<file path="config.mk">
export PLATFORM = ihp-sg13g2
export DESIGN_NAME = registre_decalage_n
export DESIGN_NICKNAME = d
export VERILOG_FILES = /design/src/rtl/registre_decalage_n_pkg.sv /design/src/rtl/bascule_d_rn.sv /design/src/rtl/registre_decalage_n.sv
export SDC_FILE = /design/constraint.sdc
export NUM_CORES = 1
export LEC_CHECK = 0
export BUFFER_PORTS_ARGS = -buffer_cell sg13g2_buf_2
export CAP_MARGIN = 10
export CORE_AREA = 18 18 81 84
export CTS_CLUSTER_SIZE = 6
export DETAILED_ROUTE_END_ITERATION = 8
export DIE_AREA = 0 0 99 102
export PLACE_DENSITY_LB_ADDON = 0.1
export SLEW_MARGIN = 20
export SYNTH_ARGS = -nofsm -noshare
export SYNTH_HDL_FRONTEND = slang
export SYNTH_SLANG_ARGS = --single-unit
</file>
<file path="constraint.sdc">
create_clock -name clk -period 2.4 [get_ports clk]
set_clock_uncertainty 0.15 [all_clocks]
set_input_delay 0.24 -clock clk [delete_from_list [all_inputs] [get_ports clk]]
set_output_delay 0.24 -clock clk [all_outputs]
set_load 0.01 [all_outputs]
</file>
<file path="src/rtl/registre_decalage_n_pkg.sv">
// ---------------------------------------------------------------------------
// registre_pkg
//   Shared constants for the universal shift register and its serialiser.
//   - MODE_* : encodings of the 2-bit mode input.
//   - state_t: serialiser FSM states (IDLE -> SHIFT -> DONE -> IDLE).
// ---------------------------------------------------------------------------
package registre_pkg;

    localparam logic [1:0] MODE_HOLD = 2'b00;
    localparam logic [1:0] MODE_SHL  = 2'b01;
    localparam logic [1:0] MODE_SHR  = 2'b10;
    localparam logic [1:0] MODE_LOAD = 2'b11;

    typedef enum logic [1:0] {
        ST_IDLE  = 2'b00,
        ST_SHIFT = 2'b01,
        ST_DONE  = 2'b10
    } state_t;

endpackage

</file>
<file path="src/rtl/bascule_d_rn.sv">
// ---------------------------------------------------------------------------
// bascule_d_rn
//   Single D flip-flop cell with asynchronous active-low reset.
//   Ports:
//     clk     in  rising-edge clock
//     rst_n   in  asynchronous reset, active-low
//     rst_val in  value taken by q while rst_n is low
//     d       in  data captured on each rising edge
//     q       out stored bit
//     q_n     out complement of q (derived from q, so never stale)
// ---------------------------------------------------------------------------
module bascule_d_rn (
    input  logic clk,
    input  logic rst_n,
    input  logic rst_val,
    input  logic d,
    output logic q,
    output logic q_n
);

    always_ff @(posedge clk or negedge rst_n) begin
        if (!rst_n) begin
            q <= rst_val;
        end else begin
            q <= d;
        end
    end

    assign q_n = ~q;

endmodule

</file>
<file path="src/rtl/registre_decalage_n.sv">
// ---------------------------------------------------------------------------
// registre_decalage_n
//   WIDTH-bit universal register (hold / shift left / shift right / load)
//   built from bascule_d_rn cells, plus an automatic LSB-first serialiser.
//   Ports:
//     clk       in  rising-edge clock
//     rst_n     in  asynchronous reset, active-low
//     mode      in  00 hold, 01 shift left, 10 shift right, 11 load
//     d         in  parallel load data
//     sin       in  serial fill bit for every shift
//     start     in  launch the serialiser (looked at in IDLE only)
//     q         out register contents
//     q_n       out bitwise complement of q
//     sout      out q[0], combinational
//     busy      out high during the WIDTH serialiser shift cycles
//     done      out one-cycle pulse after the last serialiser shift
//     state_dbg out current FSM state (debug observation only)
//
//   Handshake: start is a request sampled only while busy=0 and done=0
//   (IDLE); the edge that samples it loads d and raises busy. busy stays
//   high for exactly WIDTH cycles, during which sout presents d[0..WIDTH-1]
//   in order and start/mode are ignored. done then pulses for one cycle
//   (start/mode still ignored), after which a new start may be accepted.
// ---------------------------------------------------------------------------
module registre_decalage_n
    import registre_pkg::*;
#(
    parameter int               WIDTH     = 8,
    parameter logic [WIDTH-1:0] RESET_VAL = '0
) (
    input  logic             clk,
    input  logic             rst_n,
    input  logic [1:0]       mode,
    input  logic [WIDTH-1:0] d,
    input  logic             sin,
    input  logic             start,
    output logic [WIDTH-1:0] q,
    output logic [WIDTH-1:0] q_n,
    output logic             sout,
    output logic             busy,
    output logic             done,
    output logic [1:0]       state_dbg
);

    localparam int CW = $clog2(WIDTH + 1);

    state_t           state, state_next;
    logic [CW-1:0]    cnt, cnt_next;
    logic [WIDTH-1:0] q_next;

    // FSM and shift counter registers.
    always_ff @(posedge clk or negedge rst_n) begin
        if (!rst_n) begin
            state <= ST_IDLE;
            cnt   <= '0;
        end else begin
            state <= state_next;
            cnt   <= cnt_next;
        end
    end

    // Next-state / next-contents logic. The register cells simply capture
    // q_next, so this block alone decides what the register does each edge.
    always_comb begin
        state_next = state;
        cnt_next   = cnt;
        q_next     = q;
        case (state)
            ST_IDLE: begin
                if (start) begin
                    q_next     = d;
                    cnt_next   = CW'(WIDTH);
                    state_next = ST_SHIFT;
                end else begin
                    case (mode)
                        MODE_SHL:  q_next = {q[WIDTH-2:0], sin};
                        MODE_SHR:  q_next = {sin, q[WIDTH-1:1]};
                        MODE_LOAD: q_next = d;
                        default:   q_next = q;
                    endcase
                end
            end
            ST_SHIFT: begin
                // Right shift exposes the next data bit on q[0] (sout).
                q_next   = {sin, q[WIDTH-1:1]};
                cnt_next = cnt - CW'(1);
                if (cnt == CW'(1)) begin
                    state_next = ST_DONE;
                end
            end
            ST_DONE: begin
                state_next = ST_IDLE;
            end
            default: begin
                state_next = ST_IDLE;
            end
        endcase
    end

    for (genvar i = 0; i < WIDTH; i++) begin : g_cell
        bascule_d_rn u_cell (
            .clk     (clk),
            .rst_n   (rst_n),
            .rst_val (RESET_VAL[i]),
            .d       (q_next[i]),
            .q       (q[i]),
            .q_n     (q_n[i])
        );
    end

    assign sout      = q[0];
    assign busy      = (state == ST_SHIFT);
    assign done      = (state == ST_DONE);
    assign state_dbg = state;

endmodule
</file>
==> results.md, run 1 <==
* Status: finished, final reports clean
* Max Buffers Root-to-Sink at 2
* Slew @ Worst Pin at 254 ps
* CTS Buf Count at 3
* Vias in the first global route at 776
* Post-cts sizing count at 0
* Yosys cell types at 22
* Design area at 0.00174 mm^2
* Post-synth top area share at 0.437
* Largest net degree at the start of global routing at 9
* CTS tree: built
* Dominant cells by area after synthesis: dfrbpq_1 44%, a22oi_1 7.6%, a221oi_1 7.4%
* Global-route congestion overflow total at 0
* Drt drc at 0
* Critical Path Max Stage Delay at 250 ps
* Power per standard cell area at 587 mW/mm^2
* Syn Nets at 119
* Fmax at 764 MHz
* Tap Cells at 0
* Routed length per instance at 26.3 um
* Post-route ant nets at 0
* Yosys warnings at 1
* Max FO, Critical Path at 7
* RSZ-0062 raised after global routing: no
* Primary FF master, synth: dfrbpq_1
* CP max-delay cell: dfrbpq_1
* Total track usage at 0.0489
* Number of max-cap violations at 0
* Register bit total from synthesis at 14
* CP Launch Type: register
* IO Port Bufs at 34
* Final Hold Viols at 0
* WP data arrival at 920 ps
* 1st-pass router iterations at 4
* Post-layout util at 0.434
* Worst reg-to-reg setup slack at 1120 ps
* Initial antenna violation count at 0
* # rows at 17
* First-pass GRT wire length at 5340 um
* Hold bufs inserted after CTS at 0
* Share of layout cells above drive strength 1 at 0.323
* TNS Setup at 0 ps
* Final setup fails at 0
* Synth Cell Area at 0.00157 mm^2
* Slew headroom at 0.899
* First DRT Iteration DRCs at 72
* Core footprint at 0.00401 mm^2
* Post-CTS Setup Bufs at 0
* Max-fanout violation count at 0
* Crit-path cells: buf_1 > nor2b_2 > buf_2
* Hold Path Class: in2async
* Post-DP HPWL at 2730 um
* Ant diodes at 0
* Clk slew on worst S/H paths at 80 ps
* Leading area contributor after synthesis: dfrbpq_1
* CP Capture Type: primary output
* Total Wirelength at 3350 um
* CTS Sinks at 14
* Avg Inst Size Synth at 15.0 um^2
* Area delta synth->final at 10.9%
* Initial Utilization at 0.392
* DR vias/cell at 5.83
* Register area share after synthesis at 0.437
* Dpl cell area at 0.00171 mm^2
* Die span in x at 99 um
* Total power draw at 1.02 mW
* P_leak at 148 nW
* DR vias at 740
* Commonest cells in the netlist: 16 x buf_1, 16 x inv_1, 14 x dfrbpq_1, 11 x a22oi_1, 9 x a21oi_1
* Die Y at 102 um
* Slew Limit Fails at 0
* Max VDD drop at 0.00285 V
* Routability cong. at 0.462
* H-tree levels at 1
* Die area at 0.0101 mm^2
* Top Ports at 35
* Skew-Pair Late Insertion Delay at 170 ps
* Mapped Cells at 105
* Final Cycle Share at 0.545
* Critical path data required time at 2010 ps
* Nets@finish at 143
* Root buffer cell: buf_2
* Shortest period the worst path allows at 1310 ps
* Crit Path Class: reg2out
==> critical path: cells and delay by family, from the launching register on <==
family	cells	cell delay, ps
buf+inv	2	290
flops	1	250
simple gates	1	200
==> final timing paths <==
path	startpoint	end	depth (start not counted)
worst max-delay path	state_dbg[0]	busy	3
max in group asynchronous	rst_n	cnt[0]	3
worst min-delay path	rst_n	state_dbg[1]	1
min in group clk	d[0]	g_cell[0].u_cell.q	3
worst min register to register	cnt[3]	cnt[3]	2
worst max register to register	state_dbg[0]	g_cell[3].u_cell.q	5
==> cell usage in the layout, fill, tap and decap left out, types with 3 or more instances in the layout <==
cell	synthesis	final
a22oi_1	11	11
nor3_1	3	3
inv_1	16	16
dfrbpq_1	14	14
buf_2	1	37
nor2_1	7	7
a21oi_1	9	9
a221oi_1	8	8
o21ai_1	4	4
buf_1	16	4
==> metal layers <==
layer / global-route usage / up-vias / wire length [um] / share of wire
Metal5: 0 / - / 0 / 0
Metal4: 0 / 0 / 33 / 0.0099
Metal3: 0.0658 / 12 / 1270 / 0.38
Metal2: 0.137 / 318 / 2050 / 0.61
Metal1: - / 410 / - / -
==> power breakdown <==
part	switching, mW	internal, mW
clock network	0.0452	0.0252
registers	0.0732	0.466
logic	0.220	0.193
total	0.338	0.684
==> area by class of cell <==
cell class,count,area (um^2)
clock buffers,3,27.2
multi-input cells,56,604
flip-flops and latches,14,686
inverters,16,87.1
fillers,266,2270
repair buffers,38,337
==> registers in the layout (all words and copies together), names as in the netlist <==
register,flops
g_cell.u_cell.q,8
cnt,4
state_dbg,2
==> per-stage QoR <==
stage / std cells / worst slack [ps] / hold WS, ps
after global placement: 124 / 1110 / 183
after CTS: 127 / 1080 / 77.5
after floorplan: 105 / 1310 / 145
final: 127 / 1090 / 85.1
after detailed placement: 124 / 1080 / 180
after global routing: 127 / 1010 / 62.8
==> cell families after synthesis <==
kind of cell | Yosys count | synth area share
AOI/OAI and AO/OA | 34 | 0.241
buffers and inverters | 35 | 0.179
DFF | 14 | 0.437
muxes | 2 | 0.0231
and+or+nand+nor | 20 | 0.120
(Power assumes the default switching activity.)
==> run 2, diff against run 1 <==
==> constraint.sdc (replaced) <==
create_clock -name clk -period 1.3 [get_ports clk]
set_clock_uncertainty 0.15 [all_clocks]
set_input_delay 0.13 -clock clk [delete_from_list [all_inputs] [get_ports clk]]
set_output_delay 0.13 -clock clk [all_outputs]
set_load 0.01 [all_outputs]
==> results.md, run 2 (synthesized netlist as in run 1, its figures left out) <==
* Status: finished, final reports clean
* Top Ports at 35
* Worst reg-to-reg setup slack at 140 ps
* Final Cycle Share at 0.894
* Initial antenna violation count at 0
* Post-cts sizing count at 0
* Root buffer cell: buf_2
* Final setup fails at 0
* Final Hold Viols at 0
* Total power draw at 1.92 mW
* First DRT Iteration DRCs at 35
* Slew headroom at 0.894
* P_leak at 142 nW
* Crit-path cells: nor3_1 > a21o_1 > buf_8 > a21oi_1 > a22oi_1
* Vias in the first global route at 821
* Clk slew on worst S/H paths at 70 ps
* CTS Sinks at 14
* Commonest cells after routing, fill and taps aside: 37 x buf_2, 16 x inv_1, 14 x dfrbpq_1, 11 x a22oi_1, 9 x a21oi_1
* Post-DP HPWL at 2800 um
* Crit Path Class: reg2reg
* Max Buffers Root-to-Sink at 2
* Total Wirelength at 3470 um
* Global-route congestion overflow total at 0
* Routed length per instance at 26.1 um
* Fraction of power consumed by sequential logic at 0.520
* Clock Power Share at 0.067
* Number of max-cap violations at 0
* CP max-delay cell: a21o_1
* R2r endpoint: g_cell[7].u_cell.q
* Sw Pwr at 0.635 mW
* Tap Cells at 0
* Largest register FFs at 8
* DR vias at 801
* CP Capture Type: register
* WP data arrival at 1060 ps
* Share of layout cells above drive strength 1 at 0.316
* Core footprint at 0.00401 mm^2
* CTS tree: built
* CP Launch Type: register
* Fmax at 861 MHz
* Combinational power share at 0.412
* Max VDD drop at 0.00502 V
* Initial Utilization at 0.392
* Skew-Pair Late Insertion Delay at 180 ps
* Critical path data required time at 1200 ps
* RSZ-0062 raised after global routing: no
* Hold Path Class: in2reg
* Die Y at 102 um
* Commonest non-fill, non-tap cell in the layout: buf_2
* First-pass GRT wire length at 5490 um
* Post-CTS Setup Bufs at 0
* Total track usage at 0.0502
* CTS Buf Count at 3
* DR vias/cell at 6.02
* Slew @ Worst Pin at 265 ps
* H-tree levels at 1
* Ant diodes at 0
* Worst Reg-to-Reg Cells at 5
* Largest net degree at the start of global routing at 9
* 1st-pass router iterations at 4
* Dpl cell area at 0.00173 mm^2
* Drt drc at 0
* Post-route ant nets at 0
* Max FO, Critical Path at 8
* Sw frac at 0.331
* # rows at 17
* Design area at 0.00186 mm^2
* Hold EP: g_cell[5].u_cell.q
* Hold Path Stages at 3
* IO Port Bufs at 34
* Hold bufs inserted after CTS at 5
* Internal Dissipation at 1.29 mW
* Power per standard cell area at 1030 mW/mm^2
* Beginning of the worst hold path: d[5]
* Nets@finish at 149
* Shortest period the worst path allows at 1160 ps
* Routability cong. at 0.462
* Critical Path Max Stage Delay at 260 ps
* Slew Limit Fails at 0
* Worst reg2reg path startpoint: state_dbg[0]
* Area delta synth->final at 18.1%
* Die area at 0.0101 mm^2
* TNS Setup at 0 ps
* Die span in x at 99 um
* Max-fanout violation count at 0
* Biggest register: g_cell.u_cell.q
run 2: cell count changes in the layout (fill, tap and decap cells not counted):
cell,previous run,this run
buf_8,0,1
dlygate4sd3_1,0,6
buf_1,4,3
run 2: worst max-delay path, delay by kind of cell (launching register included):
| kind | cells | cell delay [ps] |
|---|---|---|
| AOI/OAI and AO/OA | 3 | 370 |
| DFF | 1 | 240 |
| and+or+nand+nor | 1 | 150 |
| buffers and inverters | 1 | 130 |
run 2: worst max-delay path by stage:
stage                      start            endpoint  depth (start not counted)
CTS                 state_dbg[0]  g_cell[5].u_cell.q                          5
finish              state_dbg[0]  g_cell[7].u_cell.q                          5
global route        state_dbg[0]  g_cell[7].u_cell.q                          5
detailed placement         start  g_cell[5].u_cell.q                          6
global placement           start  g_cell[7].u_cell.q                          6
floorplan           state_dbg[0]  g_cell[1].u_cell.q                          5
run 2: cell type report:
type | count | area, um^2
Inverter | 16 | 87.1
Multi-Input combinational cell | 56 | 604
Clock buffer | 3 | 27.2
Fill cell | 264 | 2150
Sequential cell | 14 | 686
Timing Repair Buffer | 44 | 452
run 2: routing by layer:
metal | global-route usage | vias to the layer above | wire length (um)
Metal1 | - | 425 | -
Metal2 | 0.134 | 362 | 1970
Metal3 | 0.0732 | 14 | 1440
Metal4 | 0 | 0 | 60
Metal5 | 0 | - | 0
run 2: metrics by stage:
stage / hold slack, ps / worst slack (ps) / std cells / utilization
6_report: 8.31 / 138 / 133 / 0.463
5_1_grt: 13.5 / 21.1 / 133 / 0.463
4_1_cts: 2.34 / 128 / 132 / 0.459
3_5_place_dp: 167 / 137 / 124 / 0.432
3_3_place_gp: 163 / 189 / 124 / 0.432
2_1_floorplan: 77.0 / 210 / 105 / -
run 2: power groups by stage:
stage	Sequential [mW]	Clock, mW	Combinational [mW]
final	0.999	0.129	0.792
after global routing	1.03	0.148	0.887
after CTS	1.01	0.134	0.801
after detailed placement	1.02	0	0.788
after global placement	1.01	0	0.778
after floorplan	0.972	0	0.593
==> run 3, diff against run 2 <==
==> constraint.sdc (replaced) <==
create_clock -name clk -period 1.2 [get_ports clk]
set_clock_uncertainty 0.15 [all_clocks]
set_input_delay 0.12 -clock clk [delete_from_list [all_inputs] [get_ports clk]]
set_output_delay 0.12 -clock clk [all_outputs]
set_load 0.01 [all_outputs]
==> results.md, run 3 (synthesized netlist as in run 1, its figures left out) <==
* Status: finished, final reports clean
* Max VDD drop at 0.00663 V
* Fill count at 255
* GR Layer Usage Metal3 at 0.0699
* TNS Setup at 0 ps
* Initial antenna violation count at 0
* Placed Instances at 125
* WP data arrival at 990 ps
* Routability cong. at 0.460
* CP Capture Type: register
* Crit Path Class: reg2reg
* R2r endpoint: g_cell[3].u_cell.q
* Total Wirelength at 3500 um
* Slew Limit Fails at 0
* Post-DP HPWL at 2750 um
* Area delta synth->final at 21.8%
* Sw Pwr at 0.700 mW
* Worst hold slack at 14.3 ps
* Slew headroom at 0.900
* H-tree levels at 1
* Max FO, Critical Path at 8
* Share of layout cells above drive strength 1 at 0.333
* Die span in x at 99 um
* 1st-pass router iterations at 4
* Total power draw at 2.10 mW
* DR vias/cell at 5.83
* Critical path data required time at 1100 ps
* Fraction of power consumed by sequential logic at 0.516
* Setup WS pre-CTS at 69.2 ps
* CP Launch Type: register
* Commonest cells after routing, fill and taps aside: 39 x buf_2, 16 x inv_1, 14 x dfrbpq_1, 11 x a22oi_1, 9 x a21oi_1
* Sw frac at 0.333
* Worst reg-to-reg setup slack at 100 ps
* Routed length per instance at 25.3 um
* Critical path origin: state_dbg[0]
* Skew-Pair Late Insertion Delay at 180 ps
* Design area at 0.00191 mm^2
* RSZ-0062 raised after global routing: no
* # rows at 17
* Commonest non-fill, non-tap cell in the layout: buf_2
* Initial Utilization at 0.392
* Largest register FFs at 8
* Core footprint at 0.00401 mm^2
* Final setup fails at 0
* Root buffer cell: buf_2
* Global-route congestion overflow total at 0
* Final Hold Viols at 0
* Final Cycle Share at 0.914
* Hold Path Class: in2reg
* Worst reg2reg path startpoint: state_dbg[0]
* IO Port Bufs at 34
* Metal4 Usage GRT at 0
* Clock Power Share at 0.069
* Biggest register: g_cell.u_cell.q
* Dpl cell area at 0.00173 mm^2
* Max-fanout violation count at 0
* Metal2 global-route usage at 0.136
* Die Y at 102 um
* Total track usage at 0.0497
* Post-layout util at 0.477
* Post-route ant nets at 0
* Power per standard cell area at 1100 mW/mm^2
* Drt drc at 0
* Combinational power share at 0.415
* Max Buffers Root-to-Sink at 2
* Vias in the first global route at 812
* Die area at 0.0101 mm^2
* Fmax at 911 MHz
* Clk slew on worst S/H paths at 80 ps
* P_leak at 140 nW
* Final Non-Filler Cells at 138
* Top Ports at 35
* Nets@finish at 154
* Largest net degree at the start of global routing at 9
* Worst Reg-to-Reg Cells at 5
* GRT Max-Usage Layer: Metal2
* CTS tree: built
* Tap Cells at 0
* Critical Path Sink: g_cell[3].u_cell.q
* CTS Sinks at 14
* Shortest period the worst path allows at 1100 ps
* Ant diodes at 0
* Fin worst setup slack at 103 ps
* DR vias at 805
* First-pass GRT wire length at 5410 um
* Slew @ Worst Pin at 250 ps
* CTS Buf Count at 3
* First DRT Iteration DRCs at 69
* Internal Dissipation at 1.40 mW
* Number of max-cap violations at 0
==> run 3: changes by cell type in the layout (fill, tap and decap cells not counted), sizes merged <==
cell | before | now
buf | 41 | 45
dlygate4sd3 | 6 | 7
==> run 3: worst max-delay path, stage by stage (launching register included) <==
cell and delay, ps:
dfrbpq_1 250, nor2b_2 120, buf_1 80, nor2_2 170
a21oi_1 110, a22oi_1 90
==> run 3: layer usage <==
layer	share of wire	routed length (um)
Metal2	0.59	2050
Metal3	0.40	1410
Metal4	0.011	38
Metal5	0	0
==> run 3: repair_timing <==
action / 4_1_cts / 5_1_grt
endpoints found under the setup margin: 0 / 7
gates resized for setup: 0 / 2
setup buffers: 0 / 3
hold endpoints to repair: 7 / 0
hold buffers: 7 / 0
==> run 3: worst min-delay path by stage <==
stage / start / to / slack (ps) / cells past startpoint
global placement: cnt[3] / cnt[3] / 160 / 2
floorplan: rst_n / cnt[0] / 70 / 0
finish: d[3] / g_cell[3].u_cell.q / 10 / 3
CTS: d[3] / g_cell[3].u_cell.q / 5 / 3
global route: d[3] / g_cell[3].u_cell.q / 20 / 3
detailed placement: d[0] / g_cell[0].u_cell.q / 170 / 3
==> run 3: power by group through the flow <==
stage / Combinational (mW) / Sequential (mW) / Clock, mW
4_1_cts: 0.862 / 1.09 / 0.151
3_5_place_dp: 0.845 / 1.10 / 0
5_1_grt: 0.972 / 1.11 / 0.167
6_report: 0.873 / 1.08 / 0.145
3_3_place_gp: 0.842 / 1.09 / 0
2_1_floorplan: 0.642 / 1.05 / 0
==> run 3: final cells by class <==
cell class	instances	area, um^2	share of cell area
Multi-Input combinational cell	56	613	0.320
Timing Repair Buffer	49	501	0.262
Clock buffer	3	27.2	0.0142
Sequential cell	14	686	0.358
Inverter	16	87.1	0.0455
